`src/rtl/shift_pkg.sv`:
```
// rtl/shift_pkg.sv - mode encodings and parameter limits for the shift/LFSR register
package shift_pkg;

  typedef enum logic [1:0] {
    MODE_HOLD  = 2'b00,
    MODE_SER_R = 2'b01,
    MODE_LFSR  = 2'b10,
    MODE_SER_L = 2'b11
  } mode_e;

  localparam int MIN_WIDTH = 2;
  localparam int MAX_WIDTH = 32;

endpackage

```
`src/rtl/parity_feedback.sv`:
```
// rtl/parity_feedback.sv - XOR-reduction of the masked register bits (LFSR feedback)
module parity_feedback #(
  parameter int WIDTH = 4
) (
  input  logic [WIDTH-1:0] q,
  input  logic [WIDTH-1:0] mask,
  output logic             fb
);

  assign fb = ^(q & mask);

endmodule

```
`src/rtl/param_shift_lfsr.sv`:
```
// rtl/param_shift_lfsr.sv - parameterised register: hold, serial right/left, LFSR right
module param_shift_lfsr
  import shift_pkg::*;
#(
  parameter int             WIDTH     = 4,
  parameter logic [WIDTH-1:0] TAPS    = 4'b0011,
  parameter logic [WIDTH-1:0] SEED    = 4'b0001,
  parameter bit             AUTO_SEED = 1'b0
) (
  input  logic             clk,
  input  logic             rst,
  input  logic             load,
  input  logic [WIDTH-1:0] d,
  input  logic             shift_en,
  input  logic [1:0]       mode,
  input  logic             serial_in,
  output logic [WIDTH-1:0] q,
  output logic             serial_out,
  output logic             word_valid,
  output logic             lockup
);

  localparam int CW = $clog2(WIDTH + 1);

  if (WIDTH < MIN_WIDTH || WIDTH > MAX_WIDTH) begin : g_bad_width
    $error("param_shift_lfsr: WIDTH %0d outside %0d..%0d", WIDTH, MIN_WIDTH, MAX_WIDTH);
  end
  if (SEED == '0) begin : g_bad_seed
    $error("param_shift_lfsr: SEED must be nonzero");
  end
  if ($bits(TAPS) != WIDTH) begin : g_bad_taps
    $error("param_shift_lfsr: TAPS width does not match WIDTH");
  end

  mode_e            m;
  logic             fb;
  logic [CW-1:0]    cnt;
  logic [CW-1:0]    cnt_next;
  logic [WIDTH-1:0] q_next;
  logic             wv_next;
  logic             lock_next;

  assign m = mode_e'(mode);

  parity_feedback #(.WIDTH(WIDTH)) u_fb (
    .q    (q),
    .mask (TAPS),
    .fb   (fb)
  );

  always_comb begin
    q_next    = q;
    cnt_next  = cnt;
    wv_next   = 1'b0;
    lock_next = lockup;
    if (load) begin
      q_next    = d;
      cnt_next  = '0;
      lock_next = 1'b0;
    end else if (shift_en) begin
      unique case (m)
        MODE_SER_R, MODE_SER_L: begin
          q_next = (m == MODE_SER_R) ? {serial_in, q[WIDTH-1:1]} : {q[WIDTH-2:0], serial_in};
          // the shift completing a word wraps the counter and raises word_valid with it
          if (cnt == CW'(WIDTH - 1)) begin
            cnt_next = '0;
            wv_next  = 1'b1;
          end else begin
            cnt_next = cnt + 1'b1;
          end
        end
        MODE_LFSR: begin
          cnt_next = '0;
          if (q == '0) begin
            if (AUTO_SEED) q_next = SEED;
            else           lock_next = 1'b1;
          end else begin
            q_next = {fb, q[WIDTH-1:1]};
          end
        end
        default: ;
      endcase
    end
  end

  always_ff @(posedge clk) begin
    if (rst) begin
      q          <= '0;
      cnt        <= '0;
      word_valid <= 1'b0;
      lockup     <= 1'b0;
    end else begin
      q          <= q_next;
      cnt        <= cnt_next;
      word_valid <= wv_next;
      lockup     <= lock_next;
    end
  end

  assign serial_out = (m == MODE_SER_L) ? q[WIDTH-1] : q[0];

endmodule
```
`config.mk`:
```
export PLATFORM = asap7
export DESIGN_NAME = param_shift_lfsr
export DESIGN_NICKNAME = d
export VERILOG_FILES = /design/src/rtl/shift_pkg.sv /design/src/rtl/parity_feedback.sv /design/src/rtl/param_shift_lfsr.sv
export SDC_FILE = /design/constraint.sdc
export NUM_CORES = 1
export LEC_CHECK = 0
export BUFFER_PORTS_ARGS = -buffer_cell BUFx2_ASAP7_75t_R
export CORE_AREA = 0.8 0.8 6.6 6.8
export CORNER = WC
export CTS_BUF_LIST = BUFx4_ASAP7_75t_R BUFx8_ASAP7_75t_R BUFx16f_ASAP7_75t_R
export CTS_CLUSTER_SIZE = 40
export DETAILED_ROUTE_END_ITERATION = 16
export DIE_AREA = 0 0 7.4 7.6
export GPL_TIMING_DRIVEN = 1
export SLEW_MARGIN = 20
export SYNTH_ARGS = -nofsm -noshare
export SYNTH_HDL_FRONTEND = slang
export SYNTH_SLANG_ARGS = --single-unit
export TNS_END_PERCENT = 10
```
`constraint.sdc`:
```
# times in ps, capacitances in fF
create_clock -name clk -period 1080 [get_ports clk]
set_clock_uncertainty 20 [all_clocks]
set_input_delay 216 -clock clk [delete_from_list [all_inputs] [get_ports clk]]
set_output_delay 216 -clock clk [all_outputs]
set_load 1 [all_outputs]
```
Yosys cells after proc, flatten, opt, wreduce, memory -nomap -nowiden
Index checks and enable logic that the tools add are counted.
- bitwise logic cells: 2
- div/mod/pow operators: 0
- shifts and indexed selects: 0
- magnitude comparators: 0
- multiply operators: 0
- equal/unequal tests: 5
- add/subtract/negate cells: 1
- reduce and logical (&&, ||, !) cells: 11
- mux-type cells: 9
- operators by type and width (cell ; count):
    $mux 4 ; 4
    $pmux 4 s2 ; 1
    $pmux 3 s2 ; 1
    $reduce_and 3->1 ; 2
    $eq 2x2->1 const B ; 2
    $logic_not 4->1 ; 1
    $reduce_bool 2->1 ; 2
    $reduce_or 2->1 ; 2
    $reduce_or 4->1 ; 1
    $reduce_xor 4->1 ; 1
    $add 3x1->3 const B ; 1
    $eq 3x2->1 const B ; 1
    $mux 3 ; 1
    $ne 3x3->1 const B ; 1
    $reduce_bool 3->1 ; 1
    $eq 2x1->1 const B ; 1
    $mux 1 ; 2
    $not 1->1 ; 2
    $reduce_and 2->1 ; 1
- word-level logic and storage cells: 32
- bits in registers: 9
- output and inout port bits: 7
- bits in read-only memories: 0
- RAM bits: 0
- bits in latches: 0
- memories kept: 0

Longest topological paths before layout
Gate-level depths: netlist of run 1.
- depth after elaboration: 5
- gate-level depth with buffers: 7

Hierarchy
From an unflattened synthesis of run 1, not the netlist that was laid out.
- cells, all modules: 86
- area total of the unflattened synthesis: 10.250 um2
- modules (own cells, without submodules) (module ; instances ; cells each ; area an instance (um2) ; sequential area each (um2)):
    param_shift_lfsr ; 1 ; 79 ; 9.142 ; 2.624
    parity_feedback ; 1 ; 7 ; 1.108 ; 0.000

Worst setup path before layout of run 1
No wires, ideal clock.
- kind: input to output
- from: in mode[0]
- to: out serial_out
- cell stages on the path: 4
- required time: 844.0 ps
- path buffers: 1
- slack: 532.2 ps
- data arrival time: 311.8 ps
- path through: BUFx6f -> INVx1 -> OA21x2 -> NOR2x1
- cells in the longest elaborated chain, start to end: 2
- RTL lines (what ; line ; RTL):
    from (decl) ; param_shift_lfsr.sv:15 ; input logic [1:0] mode,
    $eq 2x2->1 ; param_shift_lfsr.sv:100 ; assign serial_out = (m == MODE_SER_L) ? q[WIDTH-1] : q[0];
    $mux 1 ; param_shift_lfsr.sv:100 ;
    to (decl) ; param_shift_lfsr.sv:18 ; output logic serial_out,
Every way passes these cells.

Worst setup path in the final report of run 1
Ends and elaborated chain as after synthesis.

==> results of run 1 <==
## area by class of cell
class	instances	area share (%)
clock buffer	4	3.65
inverter	12	4.69
multi-input combinational	49	45.6
sequential	9	23.5
tap	44	11.5
timing repair buffer	17	11.1
## sequential cells by signal, summed over array words and instances, names as in the netlist
name        count
lockup          1
q               4
cnt             3
word_valid      1
## synth_stat cells
cell type / instances
XOR2x2: 1
AND5x1: 1
AOI21x1: 1
OA21x2: 5
BUFx6f: 6
AND4x1: 2
AND3x1: 4
AOI211x1: 1
BUFx4f: 2
OR3x1: 4
OA211x2: 4
NOR3x1: 2
AO21x1: 2
BUFx3: 1
DFFHQNx1: 9
NOR2x1: 8
AO221x1: 2
INVx1: 12
AND2x2: 2
AO32x1: 1
XNOR2x1: 1
NAND2x1: 8
## stage by stage
| step | hold slack [ps] | utilization (%) | power (uW) | cell area, um^2 | worst slack [ps] |
|---|---|---|---|---|---|
| 6_report | 70.9 | 32.6 | 22.1 | 11.2 | 474 |
| 5_1_grt | 74.1 | 32.6 | 22.9 | 11.2 | 466 |
| 4_1_cts | 71.8 | 32.6 | 22.2 | 11.2 | 473 |
| 3_5_place_dp | 71.5 | 31.4 | 14.5 | 10.8 | 473 |
| 3_3_place_gp | 71.9 | 31.4 | 14.4 | 10.8 | 475 |
| 2_1_floorplan | 67.2 | - | 14.4 | 9.45 | 532 |
## logic make-up (layout without fill, tap and decap cells)
group / Yosys count / count (layout) / synth area share (%)
buf+inv: 21 / 33 / 18.2
xor+xnor: 2 / 2 / 3.55
simple gates: 31 / 31 / 30.9
flops: 9 / 9 / 27.8
compound gates: 16 / 16 / 19.6
## per-layer routing
layer	track usage (%)	wire, um	vias up
M1	-	-	282
M2	7.96	67	330
M3	6.12	63	29
M4	1.57	12	10
M5	2.07	8	0
M6	0	0	0
M7	0	0	-
## power groups by stage
stage | Sequential, uW | Clock [uW] | Combinational (uW)
finish | 9.03 | 7.91 | 5.14
global route | 9.08 | 8.36 | 5.46
CTS | 9.04 | 7.99 | 5.18
detailed placement | 9.30 | 0 | 5.16
global placement | 9.30 | 0 | 5.14
floorplan | 9.07 | 0 | 5.29
## worst reg2reg max path: stages (launching register included)
cell and delay (ps):
DFFHQNx1 114, AND4x1 66, OA211x2 66, AO21x1 33, OA211x2 37
## final timing paths
path                            depth (start not counted)  slack [ps]  startpoint         end
worst max-delay path                                    5         474     mode[0]  serial_out
worst max register to register                          4         728        q[1]        q[3]
worst min-delay path                                    1          71      cnt[2]  word_valid
worst min register to register                          1          71      cnt[2]  word_valid
==> summary.md, run 1 <==
| Metric | Value |
|---|---|
| Finished Layout Cells | 135 |
| Vias post-DR | 651 |
| Grt total ovfl | 0 |
| Worst-Skew Late Latency | 67 ps |
| Die area | 56.2 um^2 |
| Buf+Inv Stages, Crit Path | 3 |
| Slew Viols, Final | 0 |
| NetSw | 5.79 uW |
| Avg Synthesized Cell Area | 0.120 um^2 |
| CP Capture Type | primary output |
| Status | complete, no violations |
| Leakage | 0.116 uW |
| Family with the most delay on the worst path | buffers and inverters |
| Die width | 7.40 um |
| Area Growth Syn to Fin | 18.4% |
| Starting Density | 27.5% |
| Commonest non-fill, non-tap cell in the layout | BUFx2 |
| Max cap viols | 0 |
| Sw frac | 26.2% |
| Wire per inst | 1.13 um |
| ANT cells | 0 |
| Final setup violation count | 0 |
| Yosys warning count | 1 |
| Vias in the first global route | 615 |
| Antenna Nets Post-Route | 0 |
| CP Launch Type | input pin |
| CTS Buffer Depth | 2 |
| Max FO, Critical Path | 9 |
| Fraction of layout cells with a size suffix above 1 | 36.3% |
| GPL Wtd Cong | 0.455 |
| Worst min path class | reg -> reg |
| # fillers | 174 |
| Cell Area, Synth | 9.45 um^2 |
| Most frequent cells in the layout | 17 x BUFx2, 12 x INVx1, 9 x DFFHQNx1, 8 x NOR2x1, 8 x NAND2x1 |
| # port buffers | 17 |
| Max Freq | 1.65 GHz |
| CP max-delay cell | BUFx2 |
| Rel. slew slack | 67.6% |
| Fin crit share | 56.1% |
| Worst VDD drop | 0.913 mV |
| 1st-pass router iterations | 2 |
| Nets | 103 |
| Reg clk slew, reported paths | 21 ps |
| Most common cell on crit path | BUFx2 |
| Post-route setup TNS | 0 ps |
| Final wirelength | 152 um |
| Slew @ Worst Pin | 104 ps |
| Placed cells | 131 |
| Area of the multi-input gates | 5.10 um^2 |
| Cts hold-fix bufs | 0 |
| Num CTS Buffers | 3 |
| Dominant cells by area after synthesis | DFFHQNx1 28%, BUFx6f 9.3%, NAND2x1 7.4% |
| Cells after Synth | 79 |
| Minimum clock period after layout | 606 ps |
| Number of H-tree levels | 1 |
| RSZ-0062 raised after global routing | no |
| Largest net degree at the start of global routing | 13 |
| CTS Root Cell | BUFx4 |
| I/O pin count | 18 |
| Total core area | 34.3 um^2 |
| DP HPWL | 126 um |
| Drt initial violations | 5 |
| #FFs+latches synth | 9 |
| Die Ht | 7.60 um |
| Internal power | 16.2 uW |
| Worst EP required | 844 ps |
| DRC violations left | 0 |
| Area leader, netlist | DFFHQNx1 |
| Worst path arrival time | 370 ps |
| Critical path class | in -> out |
| Comb power frac | 23.3% |
| Total GRT Usage | 3.57% |
| Storage cell area | 2.62 um^2 |
| Share of total power in the clock network | 35.8% |
| Seq/Total Area, Yosys | 27.8% |
| CTS tree | done |
| Netlist cell types | 22 |
| Post-CTS resize count | 0 |
| Clk sinks | 9 |
| Register share of total power | 40.9% |
| Post-synth top area share | 27.8% |
| Hold Violations, Final | 0 |
| Power Dens Cells | 1970 nW/um^2 |
| Crit-path cells | BUFx2, INVx1, OA21x2, NOR2x1, BUFx2 |
| First-pass GRT wire length | 242 um |
| Max stage delay on crit path | 40 ps |
| FP Rows | 22 |
| Syn Nets | 90 |
| Vias per cell | 4.82 |
| # Post-CTS Setup Buffers | 0 |
Power figures use the tool's default switching activity.
==> inputs of run 2 (changes only) <==
Clock period 1080 ps to 597 ps, I/O delays scaled along.
==> run 2 against run 1 <==
Net effect: critical endpoint unchanged; worst hold slack got worse by 8.3 ps; largest cell class unchanged; non-clock buffer count unchanged; sequential power increased by 82%.
==> summary.md, run 2 (synthesis results as in run 1) <==
| Metric | Value |
|---|---|
| Vias per cell | 4.79 |
| Power Dens Cells | 3560 nW/um^2 |
| R2R Path Start | q[1] |
| Die Ht | 7.60 um |
| Grt total ovfl | 0 |
| Worst-Skew Late Latency | 67 ps |
| # Post-CTS Setup Buffers | 0 |
| Post-route setup TNS | 0 ps |
| Max FO, Critical Path | 5 |
| Crit-path cells | AND3x1, NOR2x1, BUFx2 |
| Leakage | 0.116 uW |
| Area Growth Syn to Fin | 18.4% |
| Most frequent cells in the layout | 17 x BUFx2, 12 x INVx1, 9 x DFFHQNx1, 8 x NOR2x1, 8 x NAND2x1 |
| Biggest register | q |
| GPL Wtd Cong | 0.455 |
| Clk sinks | 9 |
| Worst min path class | in -> reg |
| Storage cell area | 2.62 um^2 |
| Number of H-tree levels | 1 |
| Max stage delay on crit path | 107 ps |
| Rel. slew slack | 66.9% |
| Final setup violation count | 0 |
| # fillers | 179 |
| CTS Buffer Depth | 2 |
| CTS tree | done |
| Hold EP | cnt[2] |
| Worst path arrival time | 275 ps |
| CP Launch Type | flop |
| I/O pin count | 18 |
| Num CTS Buffers | 3 |
| CP max-delay cell | DFFHQNx1 |
| Commonest non-fill, non-tap cell in the layout | BUFx2 |
| Hold depth | 2 |
| FF-to-FF setup slack | 243 ps |
| M4 Use GR | 1.49% |
| Nets | 103 |
| DP HPWL | 129 um |
| Die width | 7.40 um |
| Max cap viols | 0 |
| Grt peak-use layer | M2 |
| Post-CTS resize count | 0 |
| Slew @ Worst Pin | 106 ps |
| DRC violations left | 0 |
| Max Freq | 2.41 GHz |
| FP Rows | 22 |
| Minimum clock period after layout | 415 ps |
| Wire per inst | 1.18 um |
| Largest registers | q (4), cnt (3) |
| Overall power | 39.8 uW |
| Status | complete, no violations |
| Final wirelength | 159 um |
| CTS Root Cell | BUFx4 |
| Vias in the first global route | 601 |
| Total core area | 34.3 um^2 |
| Critical path class | reg -> out |
| 1st-pass router iterations | 2 |
| RSZ-0062 raised after global routing | no |
| Fin util | 32.6% |
| First-pass GRT wire length | 253 um |
| Reg clk slew, reported paths | 22 ps |
| Area of the multi-input gates | 5.10 um^2 |
| Hold Violations, Final | 0 |
| Antenna Nets Post-Route | 0 |
| Reg2Reg Depth | 4 |
| ANT cells | 0 |
| M3 Track Usage GR | 6.69% |
| Cts hold-fix bufs | 0 |
| Starting Density | 27.5% |
| GR Util M2 | 8.67% |
| Total GRT Usage | 3.89% |
| Vias post-DR | 646 |
| Worst EP required | 458 ps |
| Slew Viols, Final | 0 |
| Fin crit share | 69.5% |
| Max FFs per register | 4 |
| Hold path start | shift_en |
| Worst VDD drop | 1.63 mV |
| End of the worst register-to-register path | q[3] |
| Largest net degree at the start of global routing | 13 |
| Drt initial violations | 27 |
| CP Capture Type | primary output |
| Die area | 56.2 um^2 |
| Fraction of layout cells with a size suffix above 1 | 36.3% |
| # port buffers | 17 |
-- run 2: worst max-delay path by stage --
stage | from | end | slack, ps | cells after the start
global placement | mode[0] | serial_out | 186 | 5
finish | q[3] | serial_out | 182 | 3
CTS | q[3] | serial_out | 181 | 3
detailed placement | mode[0] | serial_out | 184 | 5
floorplan | mode[0] | q[1] | 208 | 6
global route | q[3] | serial_out | 170 | 3
-- run 2: cell type report --
type / instances / area share (%)
flip-flops and latches: 9 / 23.5
well taps: 44 / 11.5
clock buffers: 4 / 3.65
multi-input cells: 49 / 45.6
inverters: 12 / 4.69
repair buffers: 17 / 11.1
-- run 2: routing by layer --
layer,vias up,wire length (um)
M1,282,-
M2,322,71
M3,30,66
M4,12,11
M5,0,10
M6,0,0
M7,-,0
-- run 2: critical path: cells and delay by family, from the launching register on --
kind	cells	cell delay, ps
buffers and inverters	1	31
DFF	1	107
and+or+nand+nor	2	70
-- run 2: where the power goes --
part,internal (uW),switching (uW),total (uW)
sequential,15.1,1.26,16.4
combinational,4.86,4.29,9.24
clock,9.33,4.87,14.2
-- run 2: metrics by stage --
step                cells  setup slack, ps  area, um^2  hold slack, ps
global placement      131              186        10.8            71.9
detailed placement    131              184        10.8            71.3
CTS                   135              181        11.2            61.8
finish                135              182        11.2            62.6
floorplan              79              208        9.45            67.2
global route          135              170        11.2            61.3
==> inputs of run 3 (changes only) <==
Clock period 597 ps to 380 ps, I/O delays scaled along.
==> run 3 against run 2 <==
Net effect: global-route usage down 0.082 points; largest cell class unchanged; combinational power up 71%; critical endpoint unchanged; non-clock buffer count up 4; die area unchanged.
==> summary.md, run 3 (synthesis results as in run 1) <==
| Metric | Value |
|---|---|
| Largest registers | q (4), cnt (3) |
| CTS Root Cell | BUFx4 |
| DP Area | 11.1 um^2 |
| Worst-Skew Late Latency | 67 ps |
| Post-route setup TNS | 0 ps |
| CP Capture Type | primary output |
| Grt total ovfl | 0 |
| Vias per cell | 4.58 |
| Setup WS post-layout | 9.59 ps |
| Post-CTS resize count | 0 |
| Fraction of layout cells with a size suffix above 1 | 38.9% |
| Final wirelength | 152 um |
| ANT cells | 0 |
| CTS tree | done |
| FP Rows | 22 |
| Fin area | 11.5 um^2 |
| Commonest non-fill, non-tap cell in the layout | BUFx2 |
| Max cap viols | 0 |
| Final setup violation count | 0 |
| DRC violations left | 0 |
| First-pass GRT wire length | 257 um |
| Die area | 56.2 um^2 |
| Slew @ Worst Pin | 102 ps |
| Max FFs per register | 4 |
| Minimum clock period after layout | 370 ps |
| Slew Viols, Final | 0 |
| Worst min path class | in -> reg |
| Number of H-tree levels | 1 |
| Worst EP required | 284 ps |
| Antenna Nets Post-Route | 0 |
| I/O pin count | 18 |
| Drt initial violations | 19 |
| Worst path arrival time | 274 ps |
| Overall power | 63.2 uW |
| Critical path class | reg -> out |
| Finished Layout Cells | 139 |
| Largest net degree at the start of global routing | 12 |
| Total GRT Usage | 3.81% |
| # Post-CTS Setup Buffers | 0 |
| Most frequent cells in the layout | 21 x BUFx2, 12 x INVx1, 9 x DFFHQNx1, 8 x NOR2x1, 8 x NAND2x1 |
| # fillers | 175 |
| Worst VDD drop | 2.64 mV |
| Max Freq | 2.70 GHz |
| Max FO, Critical Path | 5 |
| RSZ-0062 raised after global routing | no |
| Nets | 107 |
| Total core area | 34.3 um^2 |
| Num CTS Buffers | 3 |
| Status | complete, no violations |
| Pre-CTS setup slack | 28.6 ps |
| Starting Density | 27.5% |
| Die Ht | 7.60 um |
| Area Growth Syn to Fin | 21.4% |
| Biggest register | q |
| CTS Buffer Depth | 2 |
| 1st-pass router iterations | 3 |
| DP HPWL | 129 um |
| Vias post-DR | 637 |
| Hold Violations, Final | 0 |
| Rel. slew slack | 68.2% |
| Reg clk slew, reported paths | 22 ps |
| Die width | 7.40 um |
| Leakage | 0.120 uW |
| Fin crit share | 97.5% |
| Wire per inst | 1.09 um |
| Placed cells | 136 |
| Cts hold-fix bufs | 0 |
| # port buffers | 17 |
| Clk sinks | 9 |
| Vias in the first global route | 643 |
| CP Launch Type | flop |
| GPL Wtd Cong | 0.455 |
| Power Dens Cells | 5510 nW/um^2 |
run 3: cell types whose count changed in the layout (fill, tap and decap cells not counted), sizes merged:
cell  delta
BUF      +4
run 3: path summary, 6_finish.rpt:
| path | startpoint | to | slack (ps) | cells after the start |
|---|---|---|---|---|
| max reg2reg | q[1] | q[3] | 40 | 4 |
| min reg2reg | cnt[2] | word_valid | 71 | 1 |
| min | shift_en | cnt[2] | 19 | 2 |
| max | q[3] | serial_out | 10 | 3 |
run 3: report_power, final:
group	internal [uW]	total (uW)	switching, uW
logic	8.29	15.8	7.44
clock network	14.7	22.3	7.60
registers	23.7	25.1	1.41
run 3: per-stage QoR:
step | hold slack, ps | util (%)
global placement | 72.1 | 32.5
finish | 19.0 | 33.4
detailed placement | 72.3 | 32.5
global route | 19.3 | 33.4
floorplan | 67.2 | -
CTS | 18.3 | 33.4
run 3: per-layer routing:
metal	vias up	GRT usage [%]	routed length, um
M1	290	-	-
M6	0	0	0
M7	-	0	0
M3	27	6.12	60
M5	0	2.61	9
M2	310	8.64	68
M4	10	1.65	13
run 3: cell type report:
class                      instances  area, um^2  share of cell area, %
clock buffer                       4       0.408                   3.56
inverter                          12       0.525                   4.57
multi-input combinational         49        5.10                   44.5
sequential                         9        2.62                   22.9
tap                               44        1.28                   11.2
timing repair buffer              21        1.53                   13.3
run 3: critical path, stage by stage (launching register included):
cell and delay (ps):
DFFHQNx1 106, AND3x1 51, NOR2x1 19, BUFx2 31
